$ cat config.mk
export PLATFORM = asap7
export DESIGN_NAME = stream_decrypt
export DESIGN_NICKNAME = d
export VERILOG_FILES = /design/src/rtl/paraschiv_pkg.sv /design/src/rtl/key_rotator.sv /design/src/rtl/stream_decrypt.sv
export SDC_FILE = /design/constraint.sdc
export NUM_CORES = 1
export LEC_CHECK = 0
export BUFFER_PORTS_ARGS = -buffer_cell BUFx2_ASAP7_75t_R
export CORE_MARGIN = 1
export CORE_UTILIZATION = 25
export CORNER = BC
export DETAILED_ROUTE_END_ITERATION = 7
export GPL_TIMING_DRIVEN = 1
export SLEW_MARGIN = 5
export SYNTH_ARGS = -nofsm -noshare
export SYNTH_HDL_FRONTEND = slang
export SYNTH_HIERARCHICAL = 1
export SYNTH_MINIMUM_KEEP_SIZE = 0
export SYNTH_SLANG_ARGS = --single-unit
$ cat constraint.sdc
# times in ps, capacitances in fF
create_clock -name clk -period 230 [get_ports clk]
set_input_delay 23 -clock clk [delete_from_list [all_inputs] [get_ports clk]]
set_output_delay 23 -clock clk [all_outputs]
set_load 2 [all_outputs]
$ cat src/rtl/paraschiv_pkg.sv
// Shared definitions for the byte-wise additive cipher: FSM states,
// per-byte encrypt/decrypt helpers and the default key.
package paraschiv_pkg;

    typedef enum logic [1:0] {
        IDLE  = 2'd0,
        RUN   = 2'd1,
        DRAIN = 2'd2
    } dec_state_t;

    localparam logic [31:0] DEFAULT_KEY = 32'h04030201;

    function automatic logic [7:0] enc_byte(input logic [7:0] p, input logic [7:0] k);
        return p + k;
    endfunction

    function automatic logic [7:0] dec_byte(input logic [7:0] c, input logic [7:0] k);
        return c - k;
    endfunction

endpackage

$ cat src/rtl/key_rotator.sv
// Latched key register with a cyclic byte index; presents the key byte
// selected by the index for the current ciphertext beat.
module key_rotator #(
    parameter int KEY_LEN = 4
) (
    input  logic                 clk,
    input  logic                 rst_n,
    input  logic                 load_i,
    input  logic [8*KEY_LEN-1:0] key_i,
    input  logic                 advance_i,
    output logic [7:0]           key_byte_o
);

    localparam int KW = (KEY_LEN > 1) ? $clog2(KEY_LEN) : 1;

    logic [8*KEY_LEN-1:0] key_q, key_d;
    logic [KW-1:0]        idx_q, idx_d;

    // Next-state: load restarts at key byte 0, advance wraps at KEY_LEN-1
    always_comb begin
        key_d = key_q;
        idx_d = idx_q;
        if (load_i) begin
            key_d = key_i;
            idx_d = '0;
        end else if (advance_i) begin
            if (idx_q == KW'(KEY_LEN - 1)) begin
                idx_d = '0;
            end else begin
                idx_d = idx_q + KW'(1);
            end
        end else begin
            idx_d = idx_q;
        end
    end

    // Key and index registers
    always_ff @(posedge clk or negedge rst_n) begin
        if (!rst_n) begin
            key_q <= '0;
            idx_q <= '0;
        end else begin
            key_q <= key_d;
            idx_q <= idx_d;
        end
    end

    // Current key byte: byte j sits at bit offset 8*j
    always_comb begin
        key_byte_o = 8'(key_q >> {idx_q, 3'b000});
    end

endmodule

$ cat src/rtl/stream_decrypt.sv
// Byte-serial decryptor: one ciphertext byte in per handshake, plaintext
// byte out one cycle later through a single output register.
module stream_decrypt
    import paraschiv_pkg::*;
#(
    parameter int MSG_LEN = 9,
    parameter int KEY_LEN = 4
) (
    input  logic                 clk,
    input  logic                 rst_n,
    input  logic                 start,
    input  logic [8*KEY_LEN-1:0] key_in,
    input  logic                 in_valid,
    output logic                 in_ready,
    input  logic [7:0]           in_data,
    output logic                 out_valid,
    input  logic                 out_ready,
    output logic [7:0]           out_data,
    output logic                 out_last,
    output logic                 busy,
    output logic                 done
);

    localparam int BW = (MSG_LEN > 1) ? $clog2(MSG_LEN) : 1;

    dec_state_t  state_q, state_d;
    logic [BW-1:0] byte_idx_q, byte_idx_d;
    logic [7:0]  out_data_q, out_data_d;
    logic        out_valid_q, out_valid_d;
    logic        out_last_q, out_last_d;
    logic        done_q, done_d;
    logic        in_ready_s;
    logic        key_load_s;
    logic        key_adv_s;
    logic [7:0]  key_byte_s;

    key_rotator #(
        .KEY_LEN (KEY_LEN)
    ) u_key_rotator (
        .clk        (clk),
        .rst_n      (rst_n),
        .load_i     (key_load_s),
        .key_i      (key_in),
        .advance_i  (key_adv_s),
        .key_byte_o (key_byte_s)
    );

    // Next-state and handshake logic for IDLE -> RUN -> DRAIN -> IDLE
    always_comb begin
        state_d     = state_q;
        byte_idx_d  = byte_idx_q;
        out_data_d  = out_data_q;
        out_valid_d = out_valid_q;
        out_last_d  = out_last_q;
        done_d      = 1'b0;
        in_ready_s  = 1'b0;
        key_load_s  = 1'b0;
        key_adv_s   = 1'b0;
        case (state_q)
            IDLE: begin
                if (start) begin
                    key_load_s = 1'b1;
                    byte_idx_d = '0;
                    state_d    = RUN;
                end else begin
                    state_d = IDLE;
                end
            end
            RUN: begin
                in_ready_s = !out_valid_q || out_ready;
                if (out_valid_q && out_ready) begin
                    out_valid_d = 1'b0;
                    out_last_d  = 1'b0;
                end else begin
                    out_valid_d = out_valid_q;
                end
                // A new byte may be loaded in the same cycle the old one leaves
                if (in_valid && in_ready_s) begin
                    out_data_d  = dec_byte(in_data, key_byte_s);
                    out_valid_d = 1'b1;
                    out_last_d  = (byte_idx_q == BW'(MSG_LEN - 1));
                    key_adv_s   = 1'b1;
                    if (byte_idx_q == BW'(MSG_LEN - 1)) begin
                        byte_idx_d = '0;
                        state_d    = DRAIN;
                    end else begin
                        byte_idx_d = byte_idx_q + BW'(1);
                    end
                end else begin
                    state_d = RUN;
                end
            end
            DRAIN: begin
                if (out_valid_q && out_ready) begin
                    out_valid_d = 1'b0;
                    out_last_d  = 1'b0;
                    done_d      = 1'b1;
                    state_d     = IDLE;
                end else begin
                    state_d = DRAIN;
                end
            end
            default: begin
                state_d     = IDLE;
                out_valid_d = 1'b0;
                out_last_d  = 1'b0;
            end
        endcase
    end

    // State, counter and output registers
    always_ff @(posedge clk or negedge rst_n) begin
        if (!rst_n) begin
            state_q     <= IDLE;
            byte_idx_q  <= '0;
            out_data_q  <= 8'h00;
            out_valid_q <= 1'b0;
            out_last_q  <= 1'b0;
            done_q      <= 1'b0;
        end else begin
            state_q     <= state_d;
            byte_idx_q  <= byte_idx_d;
            out_data_q  <= out_data_d;
            out_valid_q <= out_valid_d;
            out_last_q  <= out_last_d;
            done_q      <= done_d;
        end
    end

    assign in_ready  = in_ready_s;
    assign out_valid = out_valid_q;
    assign out_data  = out_data_q;
    assign out_last  = out_last_q;
    assign busy      = (state_q != IDLE);
    assign done      = done_q;

endmodule

==> results of run 1 <==
state kept, by name (all words and copies together) (netlist names):
signal,count
byte_idx_q,4
out_last,1
out_valid,1
u_key_rotator/key_q,32
out_data,8
done,1
state_q,2
u_key_rotator/idx_q,2
cell usage after synthesis (all sizes together):
library cell | number | area share
OA22 | 1 | 0.0034
AO32 | 4 | 0.011
AOI21 | 2 | 0.0055
XOR2 | 4 | 0.015
AO21 | 55 | 0.11
AO22 | 2 | 0.0061
OR2 | 2 | 0.0041
NAND2 | 19 | 0.040
NOR2 | 29 | 0.059
FA | 1 | 0.0048
XNOR2 | 9 | 0.034
OA211 | 11 | 0.030
MAJ | 4 | 0.012
OA21 | 8 | 0.019
AND4 | 2 | 0.0048
OR4 | 1 | 0.0024
BUF | 15 | 0.036
OAI21 | 3 | 0.0082
AND2 | 22 | 0.046
AOI221 | 1 | 0.0048
AO211 | 1 | 0.0055
AND3 | 6 | 0.012
OR3 | 7 | 0.014
TIEHI | 2 | 0.0020
INV | 48 | 0.052
DFFASRHQN | 51 | 0.45
report_power, final:
part	switching [mW]	internal, mW
combinational	0.566	0.739
clock	0.115	0.0602
sequential	0.106	0.546
worst paths after layout:
path | start | end | slack (ps) | depth (start not counted)
min in group asynchronous | rst_n | out_data[7]$_DFFE_PN0P_ | 5 | 2
worst min-delay path | out_ready | done$_DFF_PN0_ | 4 | 3
worst max register to register | u_key_rotator/idx_q[1]$_DFFE_PN0P_ | out_data[6]$_DFFE_PN0P_ | -25 | 11
worst min register to register | u_key_rotator/key_q[31]$_DFFE_PN0P_ | u_key_rotator/key_q[31]$_DFFE_PN0P_ | 49 | 2
max in group asynchronous | rst_n | u_key_rotator/key_q[17]$_DFFE_PN0P_ | 161 | 3
worst max-delay path | u_key_rotator/idx_q[1]$_DFFE_PN0P_ | out_data[6]$_DFFE_PN0P_ | -25 | 11
through the flow:
stage	worst slack [ps]	TNS, ps
2_1_floorplan	-23.7	-49.9
6_report	-25.2	-83.9
3_5_place_dp	-25.3	-85.6
4_1_cts	-25.8	-93.5
3_3_place_gp	-24.0	-74.3
5_1_grt	-33.9	-132
per-layer routing:
metal,vias up,GRT usage
M1,1299,-
M2,1778,0.111
M3,131,0.0906
M4,33,0.0164
M5,0,0.0156
M6,0,0
M7,-,0
area by class of cell:
type                    count  share of cell area
well taps                  96              0.0489
multi-input cells         194               0.342
clock buffers               5             0.00892
inverters                  48              0.0387
repair buffers            135               0.181
tie cells                  51              0.0390
flip-flops and latches     51               0.338
clock inverters             3             0.00408
tightest hold or removal path: cells and delay by family:
family,cells,cell delay (ps)
buffers and inverters,2,26
and+or+nand+nor,1,14
what timing repair did:
action | 4_1_cts | 5_1_grt
hold endpoints to repair | 65 | 1
hold buffers | 50 | 1
setup buffers | 0 | 3
setup endpoints to repair | 6 | 6
pin swaps | 4 | 0
kinds of logic (layout without fill, tap and decap cells):
group,Yosys count,after routing
xor gates and xnor gates,13,13
buffers and inverters,63,191
other,2,51
and+or+nand+nor,88,88
DFF,51,51
AOI/OAI and AO/OA,88,88
adders and majority gates,5,5
==> summary.md, run 1 <==
| Metric | Value |
|---|---|
| HPWL Detailed | `678 um` |
| Simple-gate area share of the yosys netlist | `0.184` |
| Worst-path clk slew | `23 ps` |
| Total vias in the final route | `3,241` |
| Drt via density | `5.56` |
| Critical Path Start Type | `flip-flop` |
| Core Rows | `48` |
| CTS Buf Count | `5` |
| Clk sinks | `51` |
| Avg Inst Size Synth | `0.138 um^2` |
| Ant. Diodes | `0` |
| First-pass DRT Iterations | `2` |
| Final core utilization | `0.339` |
| IO buf count | `57` |
| Worst path max stage delay | `52 ps` |
| Post_cts resized | `0` |
| CP max-delay cell | `DFFASRHQNx1` |
| Ratio of cells with drive above 1 in the final layout | `0.444` |
| Register Area | `19.3 um^2` |
| Maximum VDD drop | `6.76 mV` |
| Overall power | `2.13 mW` |
| Area delta synth->final | `34.0%` |
| Clk root buf | `BUFx4` |
| CTS tree | `built` |
| Post-synthesis adder-cell area fraction | `0.0171` |
| PnR worst setup slack | `-25.2 ps` |
| Gpl congestion | `0.528` |
| Fmax | `3.92 GHz` |
| WL/cell | `1.48 um` |
| Fin crit share | `1.11` |
| Syn Inst Count | `310` |
| CP Cell Sequence | `BUFx3 > NAND2x1 > OA211x2 > AO21x1 > AND2x2 > FAx1 > AO21x1 > AOI221x1 > OR3x1 > XNOR2x2 > AO21x1` |
| Placed Instances | `521` |
| Die X | `15.1 um` |
| Filler cells | `850` |
| Slew Viols, Final | `0` |
| Most common cell after layout, fill and taps aside | `BUFx2` |
| Hold Fails Final Rpt | `0` |
| Final Non-Filler Cells | `583` |
| Largest family of logic cells by synthesized area | `compound AO/OA/AOI/OAI gates` |
| Top delay family on crit path | `compound AO/OA/AOI/OAI gates` |
| Rel. slew slack | `0.649` |
| Failing checks | `negative setup slack` |
| M2 wire length | `365 um` |
| Hold Path Class | `input port to flip-flop` |
| MaxCap Viol Count | `0` |
| Largest net degree at the start of global routing | `44` |
| Detailed Route Iter0 Violations | `81` |
| Crit. End Element | `flip-flop` |
| Unrepaired setup endpoints after global routing | `true` |
| Overflow after GRT | `0` |
| Setup Viol. Count Final | `6` |
| Placement Cell Area | `52.5 um^2` |
| Crit Path Max Fanout | `4` |
| Crit path time final | `255 ps` |
| WL M4 | `51 um` |
| IO Pins | `58` |
| Slew @ Worst Pin | `112 ps` |
| # H-tree levels | `2` |
| Crit path required time | `264 ps` |
| Setup CP Type | `flip-flop to flip-flop` |
| Vias in the first global route | `3,123` |
| Pleak | `28.5 nW` |
| Sequential area share after synthesis | `0.453` |
| Die area | `227 um^2` |
| WHS | `4.30 ps` |
| Top Layer Used | `M5` |
| Most frequent cells in the layout | `BUFx2 (108), DFFASRHQNx1 (51), TIEHIx1 (51), AO21x1 (50), INVx1 (43)` |
| Final instance area | `57.2 um^2` |
| M3 WL post-DR | `414 um` |
| Synth warn | `33` |
| XOR/XNOR Fraction of Synth Area | `0.0488` |
| Layout Skew | `2.72 ps` |
| Compound-gate portion of the synthesized area | `0.208` |
| NumNets Final | `532` |
| Area of the multi-input gates | `19.6 um^2` |
| Initial Util | `0.253` |
| Detailed-route DRC error count | `0` |
| Outcome | `finished, violations left` |
| #FFs+latches synth | `51` |
| Antenna Nets Post-Route | `0` |
| Worst EP arrival | `289 ps` |
| Most common cell on crit path | `AO21x1` |
| CP bufs+invs | `1` |
| All-Layer GR Usage | `0.0478` |
| Power Density | `37,300 nW/um^2` |
| Clock buffer depth | `2` |
| Cell variety after synth | `35` |
| Post-Syn Area | `42.7 um^2` |
| Clock latency on the worst-skew pair | `45 ps` |
| Total wire length | `863 um` |
| First-pass GRT wire length | `1420 um` |
| Die Ht | `15.1 um` |
| Core area | `169 um^2` |
No activity file was read; power rests on OpenSTA's default activity.
==> inputs of run 2 (changes only) <==
--- a/config.mk
+++ b/config.mk
@@ -9,8 +9,10 @@
 export CORE_MARGIN = 1
 export CORE_UTILIZATION = 25
 export CORNER = BC
+export CTS_CLUSTER_DIAMETER = 8
 export DETAILED_ROUTE_END_ITERATION = 7
 export GPL_TIMING_DRIVEN = 1
+export RECOVER_POWER = 100
 export SLEW_MARGIN = 5
 export SYNTH_ARGS = -nofsm -noshare
 export SYNTH_HDL_FRONTEND = slang
==> summary.md, run 2 (synthesis gave the netlist of run 1 again) <==
| Metric | Value |
|---|---|
| Outcome | `finished, violations left` |
| Failing checks | `negative setup slack` |
| Setup Viol. Count Final | `6` |
| All-Layer GR Usage | `0.0478` |
| Total vias in the final route | `3,246` |
| Crit path required time | `263 ps` |
| Area delta synth->final | `33.5%` |
| Rel. slew slack | `0.541` |
| CTS Buf Count | `5` |
| IO Pins | `58` |
| PnR worst setup slack | `-25.4 ps` |
| Sequential share of power | `0.307` |
| Pleak | `28.1 nW` |
| Power Density | `37,300 nW/um^2` |
| Detailed-route DRC error count | `0` |
| Worst r2r src | `u_key_rotator/idx_q[1]$_DFFE_PN0P_` |
| WL/cell | `1.48 um` |
| Most frequent cells in the layout | `BUFx2 (112), DFFASRHQNx1 (51), TIEHIx1 (51), AO21x1 (50), INVx1 (43)` |
| Hold Fails Final Rpt | `0` |
| Vias in the first global route | `3,123` |
| Overflow after GRT | `0` |
| Largest net degree at the start of global routing | `44` |
| Gpl congestion | `0.528` |
| Clock latency on the worst-skew pair | `45 ps` |
| Clk root buf | `BUFx4` |
| CP max-delay cell | `DFFASRHQNx1` |
| RR Endpoint | `out_data[6]$_DFFE_PN0P_` |
| Die area | `227 um^2` |
| HPWL Detailed | `678 um` |
| Layout Skew | `2.74 ps` |
| Total wire length | `860 um` |
| Crit path time final | `255 ps` |
| Hold Path Class | `input port to flip-flop` |
| Die X | `15.1 um` |
| Most common cell after layout, fill and taps aside | `BUFx2` |
| Detailed Route Iter0 Violations | `72` |
| # H-tree levels | `2` |
| Core Rows | `48` |
| Clock power frac | `0.082` |
| NetSw | `0.784 mW` |
| Maximum VDD drop | `6.76 mV` |
| Clock buffer depth | `2` |
| Antenna Nets Post-Route | `0` |
| CP Cell Sequence | `BUFx3 > NAND2x1 > OA211x2 > AO21x1 > AND2x2 > FAx1 > AO21x1 > AOI221x1 > OR3x1 > XNOR2x2 > AO21x1` |
| Switching fraction of total power | `0.369` |
| Setup CP Type | `flip-flop to flip-flop` |
| Drt via density | `5.57` |
| MaxCap Viol Count | `0` |
| Place WS | `-25.3 ps` |
| Area of the multi-input gates | `19.5 um^2` |
| Clk sinks | `51` |
| Ratio of cells with drive above 1 in the final layout | `0.444` |
| Largest register FFs | `32` |
| Slew @ Worst Pin | `147 ps` |
| Unrepaired setup endpoints after global routing | `true` |
| Gate power share | `0.610` |
| Register Area | `19.3 um^2` |
| First-pass DRT Iterations | `3` |
| Fin crit share | `1.11` |
| Crit. End Element | `flip-flop` |
| Slew Viols, Final | `0` |
| CTS tree | `built` |
| Core area | `169 um^2` |
| Endpoint, Worst Hold | `done$_DFF_PN0_` |
| Worst EP arrival | `289 ps` |
| Critical Path Start Type | `flip-flop` |
| Crit Path Max Fanout | `4` |
| WHS | `4.22 ps` |
| Final core utilization | `0.338` |
| IO buf count | `57` |
| Reg2Reg Setup Slack | `-25 ps` |
| Most common cell on crit path | `AO21x1` |
| NumNets Final | `532` |
| Fmax | `3.92 GHz` |
| Initial Util | `0.253` |
| HP Start | `out_ready` |
| Top reg by flops | `u_key_rotator/key_q` |
| Worst path max stage delay | `52 ps` |
| Post_cts resized | `0` |
| Cell count of the worst reg-to-reg path | `11` |
| Die Ht | `15.1 um` |
| First-pass GRT wire length | `1420 um` |
| Internal power | `1.34 mW` |
| Filler cells | `854` |
| Hold Path Cell Cnt | `3` |
| Worst-path clk slew | `23 ps` |
| Ant. Diodes | `0` |
-- run 2: cell types whose count changed in the layout (fill, tap and decap cells not counted) --
cell / change
BUFx2: +4
BUFx3: -2
BUFx6f: -2
AND2x2: +1
AND2x4: -1
-- run 2: worst max path at each step --
| stage | start | end | slack [ps] | cells past startpoint |
|---|---|---|---|---|
| final | u_key_rotator/idx_q[1]$_DFFE_PN0P_ | out_data[6]$_DFFE_PN0P_ | -25 | 11 |
| after CTS | u_key_rotator/idx_q[1]$_DFFE_PN0P_ | out_data[6]$_DFFE_PN0P_ | -26 | 10 |
| after global routing | u_key_rotator/idx_q[1]$_DFFE_PN0P_ | out_data[6]$_DFFE_PN0P_ | -34 | 11 |
| after global placement | u_key_rotator/idx_q[1]$_DFFE_PN0P_ | out_data[6]$_DFFE_PN0P_ | -24 | 10 |
| after detailed placement | u_key_rotator/idx_q[1]$_DFFE_PN0P_ | out_data[6]$_DFFE_PN0P_ | -25 | 10 |
| after floorplan | u_key_rotator/idx_q[1]$_DFFE_PN0P_ | out_data[6]$_DFFE_PN0P_ | -24 | 11 |
-- run 2: critical path, delay by kind of cell, from the launching register on --
kind / cells / cell delay, ps
flip-flops: 1 / 52
AO/OA/AOI/OAI: 5 / 88
adder cells (fa/ha/maj): 1 / 20
buffers and inverters: 1 / 17
AND/OR/NAND/NOR: 3 / 46
XOR/XNOR: 1 / 21
-- run 2: metrics by stage --
stage / TNS [ps] / cells / power, mW / instance area (um^2)
after CTS: -93.5 / 579 / 2.13 / 56.9
after detailed placement: -85.6 / 521 / 1.94 / 52.5
after floorplan: -49.9 / 359 / 1.71 / 45.0
after global routing: -135 / 583 / 2.21 / 57.0
after global placement: -74.3 / 521 / 1.92 / 52.5
final: -83.1 / 583 / 2.12 / 57.0
-- run 2: what timing repair did --
action,4_1_cts,5_1_grt
pin swaps,4,0
setup buffers,0,3
hold endpoints to repair,65,1
hold buffers,50,1
endpoints found under the setup margin,6,6
-- run 2: routing by layer --
metal	wire length, um	vias up	global-route usage
M1	-	1299	-
M2	363	1783	0.111
M3	413	131	0.0906
M4	50	33	0.0164
M5	32	0	0.0156
M6	0	0	0
M7	0	-	0
-- run 2: area by class of cell --
type / instances / share of cell area
multi-input combinational: 194 / 0.342
inverter: 48 / 0.0389
sequential: 51 / 0.339
clock buffer: 5 / 0.00895
tap: 96 / 0.0491
timing repair buffer: 135 / 0.179
tie: 51 / 0.0391
clock inverter: 3 / 0.00409
-- run 2: power by group through the flow --
stage          registers (mW)  clock network [mW]  logic [mW]
5_1_grt                 0.662               0.189        1.36
3_5_place_dp            0.665                   0        1.27
3_3_place_gp            0.666                   0        1.26
6_report                0.652               0.175        1.30
4_1_cts                 0.654               0.180        1.29
2_1_floorplan           0.649                   0        1.06
==> inputs of run 3 (changes only) <==
--- a/config.mk
+++ b/config.mk
@@ -19,3 +19,4 @@
 export SYNTH_HIERARCHICAL = 1
 export SYNTH_MINIMUM_KEEP_SIZE = 0
 export SYNTH_SLANG_ARGS = --single-unit
+export TNS_END_PERCENT = 30
==> constraint.sdc (replaced) <==
# times in ps, capacitances in fF
create_clock -name clk -period 325 [get_ports clk]
set_input_delay 32.5 -clock clk [delete_from_list [all_inputs] [get_ports clk]]
set_output_delay 32.5 -clock clk [all_outputs]
set_load 2 [all_outputs]
==> summary.md, run 3 (synthesis gave the netlist of run 1 again) <==
| Metric | Value |
|---|---|
| Outcome | `complete, no violations` |
| Core area | `169 um^2` |
| Crit path required time | `357 ps` |
| Critical Path Start Type | `flip-flop` |
| Top reg by flops | `u_key_rotator/key_q` |
| MaxCap Viol Count | `0` |
| CTS tree | `built` |
| Crit. End Element | `flip-flop` |
| Fin crit share | `0.845` |
| Gpl congestion | `0.538` |
| Reg2Reg Setup Slack | `51 ps` |
| First-pass DRT Iterations | `4` |
| Rel. slew slack | `0.449` |
| Post_cts resized | `0` |
| Register Area | `19.3 um^2` |
| CP Cell Sequence | `BUFx6f > NAND2x1 > OA211x2 > AO21x1 > INVx1 > OA22x2 > AOI221x1 > OR3x1 > XNOR2x2 > AO21x1` |
| Area delta synth->final | `23.1%` |
| Detailed Route Iter0 Violations | `53` |
| Setup CP Type | `flip-flop to flip-flop` |
| Clock buffer depth | `2` |
| NumNets Final | `474` |
| Placement Cell Area | `50.6 um^2` |
| Final TNS setup | `0 ps` |
| Antenna Nets Post-Route | `0` |
| WL/cell | `1.62 um` |
| Layout Skew | `2.74 ps` |
| IO Pins | `58` |
| HPWL Detailed | `654 um` |
| Pleak | `25.0 nW` |
| Clock latency on the worst-skew pair | `45 ps` |
| All-Layer GR Usage | `0.0477` |
| Final instance area | `52.6 um^2` |
| Detailed-route DRC error count | `0` |
| Ratio of cells with drive above 1 in the final layout | `0.364` |
| Final core utilization | `0.312` |
| Crit Path Max Fanout | `26` |
| Initial Util | `0.253` |
| Ant. Diodes | `0` |
| Hold Fails Final Rpt | `0` |
| Most common cell on crit path | `AO21x1` |
| Total vias in the final route | `2,978` |
| Slew @ Worst Pin | `176 ps` |
| Die Ht | `15.1 um` |
| Fmax | `3.64 GHz` |
| Clk sinks | `51` |
| Crit path time final | `274 ps` |
| Die X | `15.1 um` |
| Largest register FFs | `32` |
| Maximum VDD drop | `4.41 mV` |
| Unrepaired setup endpoints after global routing | `false` |
| Worst-path clk slew | `22 ps` |
| Vias in the first global route | `2,788` |
| First-pass GRT wire length | `1380 um` |
| CP max-delay cell | `DFFASRHQNx1` |
| Top delay family on crit path | `compound AO/OA/AOI/OAI gates` |
| Power Density | `27,000 nW/um^2` |
| # H-tree levels | `2` |
| Hold Path Class | `input port to flip-flop` |
| Die area | `227 um^2` |
| Core Rows | `48` |
| Clk root buf | `BUFx4` |
| Drt via density | `5.67` |
| Area of the multi-input gates | `19.4 um^2` |
| Most frequent cells in the layout | `BUFx2 (76), AO21x1 (51), DFFASRHQNx1 (51), TIEHIx1 (51), INVx1 (43)` |
| CP bufs+invs | `2` |
| Setup Viol. Count Final | `0` |
| Worst EP arrival | `307 ps` |
| Slew Viols, Final | `0` |
| Most common cell after layout, fill and taps aside | `BUFx2` |
| Overflow after GRT | `0` |
| Total wire length | `849 um` |
| Largest net degree at the start of global routing | `52` |
| Overall power | `1.42 mW` |
| Worst path max stage delay | `68 ps` |
| CTS Buf Count | `5` |
| Filler cells | `824` |
| IO buf count | `57` |
==> run 3: worst register-to-register path: stages, from the launching register on <==
cell	delay (ps)
DFFASRHQNx1	68
BUFx6f	30
NAND2x1	10
OA211x2	26
AO21x1	23
INVx1	15
OA22x2	21
AOI221x1	12
OR3x1	24
XNOR2x2	21
AO21x1	13
==> run 3: timing repair <==
action                                 4_1_cts  5_1_grt
hold buffers                                16        1
endpoints found under the hold margin       16        1
setup buffers                                0        0
==> run 3: per-stage QoR <==
stage | std cells | hold slack (ps) | setup WS (ps)
global placement | 500 | 46.3 | 57.2
detailed placement | 500 | 46.5 | 54.0
CTS | 524 | 0.0836 | 50.3
finish | 525 | 4.63 | 50.5
global route | 525 | 3.61 | 40.8
floorplan | 359 | 15.6 | 67.7
==> run 3: per-layer routing <==
layer  global-route usage  routed length [um]
M7                      0                   0
M6                      0                   0
M5                 0.0127                  26
M4                 0.0207                  69
M3                 0.0934                 409
M2                  0.106                 343
==> run 3: power by group <==
group	leakage, nW	internal [mW]	switching [mW]
clock network	0.718	0.0638	0.0780
logic	18.5	0.439	0.369
registers	5.83	0.387	0.0838
==> run 3: cell type report <==
cell class,count,area share
Multi-Input combinational cell,194,0.369
Inverter,48,0.0419
Clock inverter,1,0.00166
Clock buffer,7,0.0155
Tie cell,51,0.0424
Timing Repair Buffer,77,0.108
Sequential cell,51,0.368
Tap cell,96,0.0532
==> run 3: path summary, 6_finish.rpt <==
kind | from | endpoint | cells past startpoint
max in group asynchronous | rst_n | u_key_rotator/key_q[31]$_DFFE_PN0P_ | 1
setup / recovery | u_key_rotator/idx_q[1]$_DFFE_PN0P_ | out_data[6]$_DFFE_PN0P_ | 10
min in group asynchronous | rst_n | out_data[5]$_DFFE_PN0P_ | 1
hold / removal | in_valid | out_valid$_DFFE_PN0N_ | 2
hold reg to reg | u_key_rotator/key_q[7]$_DFFE_PN0P_ | u_key_rotator/key_q[7]$_DFFE_PN0P_ | 2
setup reg to reg | u_key_rotator/idx_q[1]$_DFFE_PN0P_ | out_data[6]$_DFFE_PN0P_ | 10
